--- config.mk ---
export PLATFORM = ihp-sg13g2
export DESIGN_NAME = sync_debounce_edge
export DESIGN_NICKNAME = d
export VERILOG_FILES = /design/src/rtl/sync_pkg.sv /design/src/rtl/sat_counter.sv /design/src/rtl/sync_debounce_edge.sv
export SDC_FILE = /design/constraint.sdc
export NUM_CORES = 1
export LEC_CHECK = 0
export ABC_CLOCK_PERIOD_IN_PS = 1100
export BUFFER_PORTS_ARGS = -buffer_cell sg13g2_buf_2
export CELL_PAD_IN_SITES_DETAIL_PLACEMENT = 1
export CELL_PAD_IN_SITES_GLOBAL_PLACEMENT = 1
export CORE_AREA = 20 20 83 86
export CTS_CLUSTER_DIAMETER = 40
export DETAILED_ROUTE_END_ITERATION = 8
export DIE_AREA = 0 0 103 106
export PLACE_DENSITY = 0.73
export REMOVE_ABC_BUFFERS = 1
export SETUP_SLACK_MARGIN = 0.15
export SLEW_MARGIN = 15
export SYNTH_ARGS = -nofsm -noshare
export SYNTH_HDL_FRONTEND = slang
export SYNTH_SLANG_ARGS = --single-unit
export TNS_END_PERCENT = 50
--- constraint.sdc ---
create_clock -name clk -period 1.1 [get_ports clk]
set_input_delay 0.11 -clock clk [delete_from_list [all_inputs] [get_ports clk]]
set_output_delay 0.11 -clock clk [all_outputs]
set_load 0.05 [all_outputs]
--- src/rtl/sync_pkg.sv ---
// Shared types and defaults for the synchronizer consumer stage.
package sync_pkg;

  // Debounce FSM states: settled low, qualifying a rise, settled high, qualifying a fall.
  typedef enum logic [1:0] {
    STABLE_LO,
    CHK_HI,
    STABLE_HI,
    CHK_LO
  } state_e;

  localparam int unsigned DEF_STABLE_CYCLES = 4;
  localparam int unsigned DEF_GLITCH_W      = 8;

endpackage

--- src/rtl/sat_counter.sv ---
// Saturating up-counter with a synchronous clear that takes priority over increment.
module sat_counter #(
  parameter int unsigned W = 8
) (
  input  logic         clk,
  input  logic         rst,
  input  logic         inc,
  input  logic         clr,
  output logic [W-1:0] cnt
);

  localparam logic [W-1:0] CNT_MAX = '1;

  logic [W-1:0] cnt_q;

  // Clear beats increment; increment stops at all-ones instead of wrapping.
  always_ff @(posedge clk or posedge rst) begin
    if (rst) begin
      cnt_q <= '0;
    end else if (clr) begin
      cnt_q <= '0;
    end else if (inc && (cnt_q != CNT_MAX)) begin
      cnt_q <= cnt_q + 1'b1;
    end
  end

  assign cnt = cnt_q;

endmodule

--- src/rtl/sync_debounce_edge.sv ---
// Debounces an already-synchronized level, produces rise/fall pulses and
// counts rejected glitches.
module sync_debounce_edge
  import sync_pkg::*;
#(
  parameter int unsigned STABLE_CYCLES = DEF_STABLE_CYCLES,
  parameter int unsigned CNT_W         = $clog2(STABLE_CYCLES) + 1,
  parameter int unsigned GLITCH_W      = DEF_GLITCH_W
) (
  input  logic                clk,
  input  logic                rst,
  input  logic                sync_in,
  input  logic                glitch_clr,
  output logic                level_out,
  output logic                rise_pulse,
  output logic                fall_pulse,
  output logic [GLITCH_W-1:0] glitch_cnt
);

  // Count value reached on the sample just before the accepting one.
  localparam logic [CNT_W-1:0] CNT_LAST = CNT_W'(STABLE_CYCLES - 1);

  state_e           state_q, state_d;
  logic [CNT_W-1:0] cnt_q, cnt_d;
  logic             level_q, level_d;
  logic             rise_q, rise_d;
  logic             fall_q, fall_d;
  logic             glitch_inc;

  // State, stability counter and registered outputs.
  always_ff @(posedge clk or posedge rst) begin
    if (rst) begin
      state_q <= STABLE_LO;
      cnt_q   <= '0;
      level_q <= 1'b0;
      rise_q  <= 1'b0;
      fall_q  <= 1'b0;
    end else begin
      state_q <= state_d;
      cnt_q   <= cnt_d;
      level_q <= level_d;
      rise_q  <= rise_d;
      fall_q  <= fall_d;
    end
  end

  // Next-state logic; pulses default low so they only last one cycle.
  always_comb begin
    state_d    = state_q;
    cnt_d      = cnt_q;
    level_d    = level_q;
    rise_d     = 1'b0;
    fall_d     = 1'b0;
    glitch_inc = 1'b0;
    unique case (state_q)
      STABLE_LO: begin
        if (sync_in) begin
          state_d = CHK_HI;
          cnt_d   = CNT_W'(1);
        end
      end
      CHK_HI: begin
        if (!sync_in) begin
          state_d    = STABLE_LO;
          cnt_d      = '0;
          glitch_inc = 1'b1;
        end else if (cnt_q == CNT_LAST) begin
          state_d = STABLE_HI;
          cnt_d   = '0;
          level_d = 1'b1;
          rise_d  = 1'b1;
        end else begin
          cnt_d = cnt_q + 1'b1;
        end
      end
      STABLE_HI: begin
        if (!sync_in) begin
          state_d = CHK_LO;
          cnt_d   = CNT_W'(1);
        end
      end
      CHK_LO: begin
        if (sync_in) begin
          state_d    = STABLE_HI;
          cnt_d      = '0;
          glitch_inc = 1'b1;
        end else if (cnt_q == CNT_LAST) begin
          state_d = STABLE_LO;
          cnt_d   = '0;
          level_d = 1'b0;
          fall_d  = 1'b1;
        end else begin
          cnt_d = cnt_q + 1'b1;
        end
      end
      default: begin
        state_d = STABLE_LO;
        cnt_d   = '0;
      end
    endcase
  end

  sat_counter #(
    .W (GLITCH_W)
  ) u_glitch_cnt (
    .clk (clk),
    .rst (rst),
    .inc (glitch_inc),
    .clr (glitch_clr),
    .cnt (glitch_cnt)
  );

  assign level_out  = level_q;
  assign rise_pulse = rise_q;
  assign fall_pulse = fall_q;

endmodule

==> results.cfg, run 1 <==
[sta]
hold_viol = 0
slew_viol_final = 0
tightest_slew_ns = 0.2369
max-slew-margin-rel_pct = 90.55
drv_fanout = 0
fmax_mhz = 1057
finClkSkew_ns = 0.007609
rsz0062_at_grt = true
tns_ns = 0
fin_crit_sh_pct = 86.03
min_period_ns = 0.9464
finalSetupViolCount = 0

[floorplanning]
dieArea_um2 = 10920
nWellTaps = 0
io_pins = 15
die_height_um = 106
design.core.area_um2 = 3774
die_w_um = 103
row_count = 16
initial_utilization_pct = 36.63

[logic_synthesis]
synth.avg_cell_area_um2 = 17.50
netlist_area_um2 = 1383
yosysSeqAreaShare_pct = 56.69
synthCells = 79
ys_warn_count = 1
synthDistinctLibCells = 19
synth_seq_cells = 16

[cts]
hold_buffers = 0
cts.clk_slew.worst_paths_ns = 0.05
cts_max_level = 2
clk_latency_ns = 0.18
clock_tree.root_cell = buf_2
clock_path_buffers = 2
cts_tree = done
clkSinkCount = 16
cts_buffers = 5

[detailed_routing]
ant_nets = 0
viasPerCell = 5.867
drc_errors = 0
wl_mm = 2.712
wl_per_cell_um = 24.00
drtIter0Drc = 33
drtPass1Iterations = 4
vias = 663

[placed_design]
dpl.hpwl_mm = 2.099
place_congestion = 0.4704
io_buffer_count = 14

[final_layout]
drive_gt1_share_pct = 23.89
num-fill-cells = 275
n_antenna_cell = 0
syn2layout_area_growth_pct = 21.13
nets = 119
fin_util_pct = 44.38

[setup_path]
crit_path_cell_trace = buf_1 > xor2_1 > nor2_1 > and3_1 > mux2_1
critPathRequiredTime_ns = 1.17
crit_fanout = 4
cp.arrival_ns = 1.02
max_stage_delay_ns = 0.21
endpoint_kind = register
cpMaxStageDelayCell = dfrbpq_2
rrSetupSlack_ns = 0.15
worstSetupPathType = register to register
crit_path_start_kind = register
crit_family = simple AND/OR/NAND/NOR gates
crit_buf_inv = 1

[global_route]
grt_util_metal3_pct = 5.069
grt_pass1_vias = 685
grt.total_usage_pct = 3.728
antenna_found_initial = 0
overflow = 0
use_metal2_pct = 10.71
grt_first_pass_wirelength_mm = 4.291
grtUsagemetal4_pct = 0
grt_max_degree = 9
busiest_layer = Metal2

[flow_run]
cap_violations = 0

[outcome]
outcome = finished clean

[pwr]
p_per_area_nw_per_um2 = 942.2
p_leak_nw = 125.3
ir_drop_v = 0.005296

[hold_path]
hold_class = input pin to register
[layout make-up]
type	instances	area, um2	share of cell area (%)
Sequential cell	16	789.3	47.13
Inverter	7	38.10	2.275
Clock buffer	5	45.36	2.709
Multi-Input combinational cell	55	553.4	33.04
Timing Repair Buffer	30	248.6	14.84
[layer usage]
layer / vias to the layer above / wire length, um
Metal1: 357 / -
Metal2: 298 / 1659
Metal3: 8 / 1036
Metal4: 0 / 16
Metal5: - / 0
[layout by cell type (no fill, tap or decap), types with 4 or more instances in the layout]
cell / instances
nor3_1: 5
buf_2: 22
nand2_1: 5
o21ai_1: 4
a21oi_1: 7
inv_1: 7
nand4_1: 5
buf_1: 13
dfrbpq_1: 13
nor2_1: 8
[synthesized netlist by cell type]
master / number / share of area (%)
buf_4: 1 / 1.0
and3_1: 2 / 1.8
xnor2_1: 1 / 1.0
nand4_1: 5 / 3.9
and4_1: 2 / 2.1
nand2_1: 5 / 2.6
dfrbpq_1: 16 / 57
and3_2: 1 / 0.92
a21oi_1: 7 / 4.6
nand3_1: 3 / 2.0
inv_1: 7 / 2.8
nor2_1: 8 / 4.2
and2_1: 3 / 2.0
a221oi_1: 1 / 1.0
xor2_1: 2 / 2.1
nor2b_1: 3 / 2.0
o21ai_1: 4 / 2.6
mux2_1: 2 / 2.6
nor3_1: 6 / 3.9
[where the power goes]
part           switching [mW]  internal, mW
clock network           0.121        0.0897
logic                   0.247         0.155
registers              0.0506         0.915
[worst register-to-register path, stage by stage (launching register included)]
cell and delay, ns:
dfrbpq_2 0.21, buf_1 0.09, xor2_1 0.11, nor2_1 0.10
and3_1 0.16, mux2_1 0.16
[what timing repair did]
action | in CTS | in global routing
setup buffers | 5 | 2
gates resized for setup | 1 | 5
endpoints found under the setup margin | 6 | 8
pin swaps | 3 | 3
[cell families (layout without fill, tap and decap cells)]
kind of cell | Yosys count | in the layout | synth area share, %
compound gates | 12 | 12 | 8.268
xor+xnor | 3 | 3 | 3.150
buf+inv | 8 | 42 | 3.806
flops | 16 | 16 | 56.69
mux | 2 | 2 | 2.625
simple gates | 38 | 38 | 25.46
[registers in the layout, summed over array words and instances, names as in the netlist]
register	cells
u_glitch_cnt.cnt	8
cnt_q	3
fall_pulse	1
state_q	2
rise_pulse	1
level_out	1
[per-stage QoR]
stage / setup WS [ns] / cells / instance area, um2 / power (mW) / hold WS, ns
after global placement: 0.1201 / 101 / 1560 / 1.294 / 0.2752
after floorplan: 0.01449 / 78 / 1368 / 1.179 / 0.1627
final: 0.1536 / 113 / 1675 / 1.578 / 0.09540
after global routing: 0.04524 / 113 / 1675 / 1.655 / 0.08428
after CTS: 0.1383 / 111 / 1646 / 1.558 / 0.08709
after detailed placement: 0.05694 / 101 / 1560 / 1.316 / 0.2777
[path summary, 6_finish.rpt]
| path | from | to | cells after the start |
|---|---|---|---|
| min | glitch_clr | u_glitch_cnt.cnt[0]$_DFFE_PP0P_ | 2 |
| max reg2reg | state_q[1]$_DFFE_PP0P_ | u_glitch_cnt.cnt[1]$_DFFE_PP0P_ | 5 |
| min in group asynchronous | rst | u_glitch_cnt.cnt[6]$_DFFE_PP0P_ | 3 |
| max in group asynchronous | rst | fall_pulse$_DFF_PP0_ | 3 |
| max | state_q[1]$_DFFE_PP0P_ | u_glitch_cnt.cnt[1]$_DFFE_PP0P_ | 5 |
| min reg2reg | cnt_q[2]$_DFFE_PP0P_ | cnt_q[2]$_DFFE_PP0P_ | 2 |
Power figures use the tool's default switching activity.
==> inputs of run 2 (changes only) <==
--- a/config.mk
+++ b/config.mk
@@ -7,12 +7,14 @@
 export LEC_CHECK = 0
 export ABC_CLOCK_PERIOD_IN_PS = 1100
 export BUFFER_PORTS_ARGS = -buffer_cell sg13g2_buf_2
+export CAP_MARGIN = 10
 export CELL_PAD_IN_SITES_DETAIL_PLACEMENT = 1
 export CELL_PAD_IN_SITES_GLOBAL_PLACEMENT = 1
 export CORE_AREA = 20 20 83 86
 export CTS_CLUSTER_DIAMETER = 40
 export DETAILED_ROUTE_END_ITERATION = 8
 export DIE_AREA = 0 0 103 106
+export MAX_ROUTING_LAYER = Metal4
 export PLACE_DENSITY = 0.73
 export REMOVE_ABC_BUFFERS = 1
 export SETUP_SLACK_MARGIN = 0.15
==> run 2 against run 1 <==
Compared with the run above: register-to-register slack about the same; flip-flop and latch count unchanged; setup slack worse by 0.0075 ns; sequential power about the same; design area stayed put; sequential share of layout area unchanged; hold slack lost 0.0012 ns; first-iteration DRC count grew 24%; critical path type unchanged; critical endpoint unchanged; largest power group unchanged.
==> results.cfg, run 2 (synthesis results as in run 1) <==
[final_layout]
final_area_um2 = 1675
syn2layout_area_growth_pct = 21.13
drive_gt1_share_pct = 23.89
multi_input_area_um2 = 553.4
nets = 119
mostFrequentLayoutCells = 22 x buf_2, 13 x dfrbpq_1, 13 x buf_1
final_common_cell = buf_2
n_antenna_cell = 0
largest_reg_flops = 8
register_area_um2 = 789.3
num-fill-cells = 275
instances_no_fill = 113

[pwr]
p_leak_nw = 125.3
p_per_area_nw_per_um2 = 941.6
p_total_mw = 1.577
ir_drop_v = 0.005327

[cts]
clkSinkCount = 16
clk_latency_ns = 0.18
clock_path_buffers = 2
hold_buffers = 0
cts_buffers = 5
cts.clk_slew.worst_paths_ns = 0.05
cts_tree = done
clock_tree.root_cell = buf_2
cts_max_level = 2

[sta]
drv_fanout = 0
min_period_ns = 0.9538
tightest_slew_ns = 0.2331
finClkSkew_ns = 0.006917
rsz0062_at_grt = true
fin_crit_sh_pct = 86.71
hold_viol = 0
max-slew-margin-rel_pct = 90.70
slew_viol_final = 0
finalSetupViolCount = 0
fmax_mhz = 1048
tns_ns = 0

[global_route]
grt_max_degree = 9
grt_pass1_vias = 690
overflow = 0
grt_first_pass_wirelength_mm = 4.298
antenna_found_initial = 0
grt.total_usage_pct = 5.238

[floorplanning]
die_w_um = 103
row_count = 16
nWellTaps = 0
initial_utilization_pct = 36.63
io_pins = 15
dieArea_um2 = 10920
die_height_um = 106
design.core.area_um2 = 3774

[detailed_routing]
vias = 673
drtIter0Drc = 41
viasPerCell = 5.956
drtPass1Iterations = 4
ant_nets = 0
drc_errors = 0
wl_per_cell_um = 24.09
wl_mm = 2.722

[setup_path]
worstSetupPathType = register to register
crit_fanout = 4
critPathRequiredTime_ns = 1.17
endpoint_kind = register
crit_path_start_kind = register
cp.arrival_ns = 1.02
reg2regPathDepth = 5

[hold_path]
hold_depth = 2
hold_class = input pin to register

[flow_run]
cap_violations = 0

[placed_design]
dpl.hpwl_mm = 2.099
placed_cell_area_um2 = 1560
place_congestion = 0.5766
dp.cells = 101
io_buffer_count = 14

[outcome]
outcome = finished clean
-- run 2: where the power goes --
| group | internal (mW) | switching, mW |
|---|---|---|
| logic | 0.155 | 0.246 |
| registers | 0.915 | 0.0515 |
| clock network | 0.0897 | 0.120 |
| total | 1.16 | 0.418 |
-- run 2: routing by layer --
metal / vias to the layer above / part of all wire [%] / wire (um) / global-route usage [%]
Metal1: 358 / - / - / -
Metal2: 305 / 61 / 1661 / 10.71
Metal3: 10 / 38 / 1039 / 5.069
Metal4: 0 / 0.73 / 20 / 0
Metal5: - / 0 / 0 / -
-- run 2: layout make-up --
cell class / instances / share of cell area, %
clock buffer: 5 / 2.709
inverter: 7 / 2.275
multi-input combinational: 55 / 33.04
sequential: 16 / 47.13
timing repair buffer: 30 / 14.84
-- run 2: worst max-delay path: stages, from the launching register on --
cell      delay [ns]
dfrbpq_2        0.21
buf_1           0.09
xor2_1          0.11
nor2_1          0.10
and3_1          0.16
mux2_1          0.16
-- run 2: final timing paths --
path / start / endpoint / slack, ns
min reg2reg: cnt_q[2]$_DFFE_PP0P_ / cnt_q[2]$_DFFE_PP0P_ / 0.29
min: glitch_clr / u_glitch_cnt.cnt[0]$_DFFE_PP0P_ / 0.09
max reg2reg: state_q[1]$_DFFE_PP0P_ / u_glitch_cnt.cnt[1]$_DFFE_PP0P_ / 0.15
max in group asynchronous: rst / fall_pulse$_DFF_PP0_ / 0.68
max: state_q[1]$_DFFE_PP0P_ / u_glitch_cnt.cnt[1]$_DFFE_PP0P_ / 0.15
min in group asynchronous: rst / state_q[1]$_DFFE_PP0P_ / 0.39
-- run 2: repair_timing --
item | in CTS | in global routing
pin swaps | 3 | 3
endpoints found under the setup margin | 6 | 8
gates resized for setup | 1 | 5
setup buffers | 5 | 2
-- run 2: stage by stage --
step           utilization [%]  worst slack, ns  hold WS (ns)
6_report                 44.38           0.1462       0.09416
5_1_grt                  44.38          0.04524       0.08443
4_1_cts                  43.61           0.1383       0.08709
3_5_place_dp             41.35          0.05694        0.2777
3_3_place_gp             41.35           0.1201        0.2752
2_1_floorplan                -          0.01449        0.1627
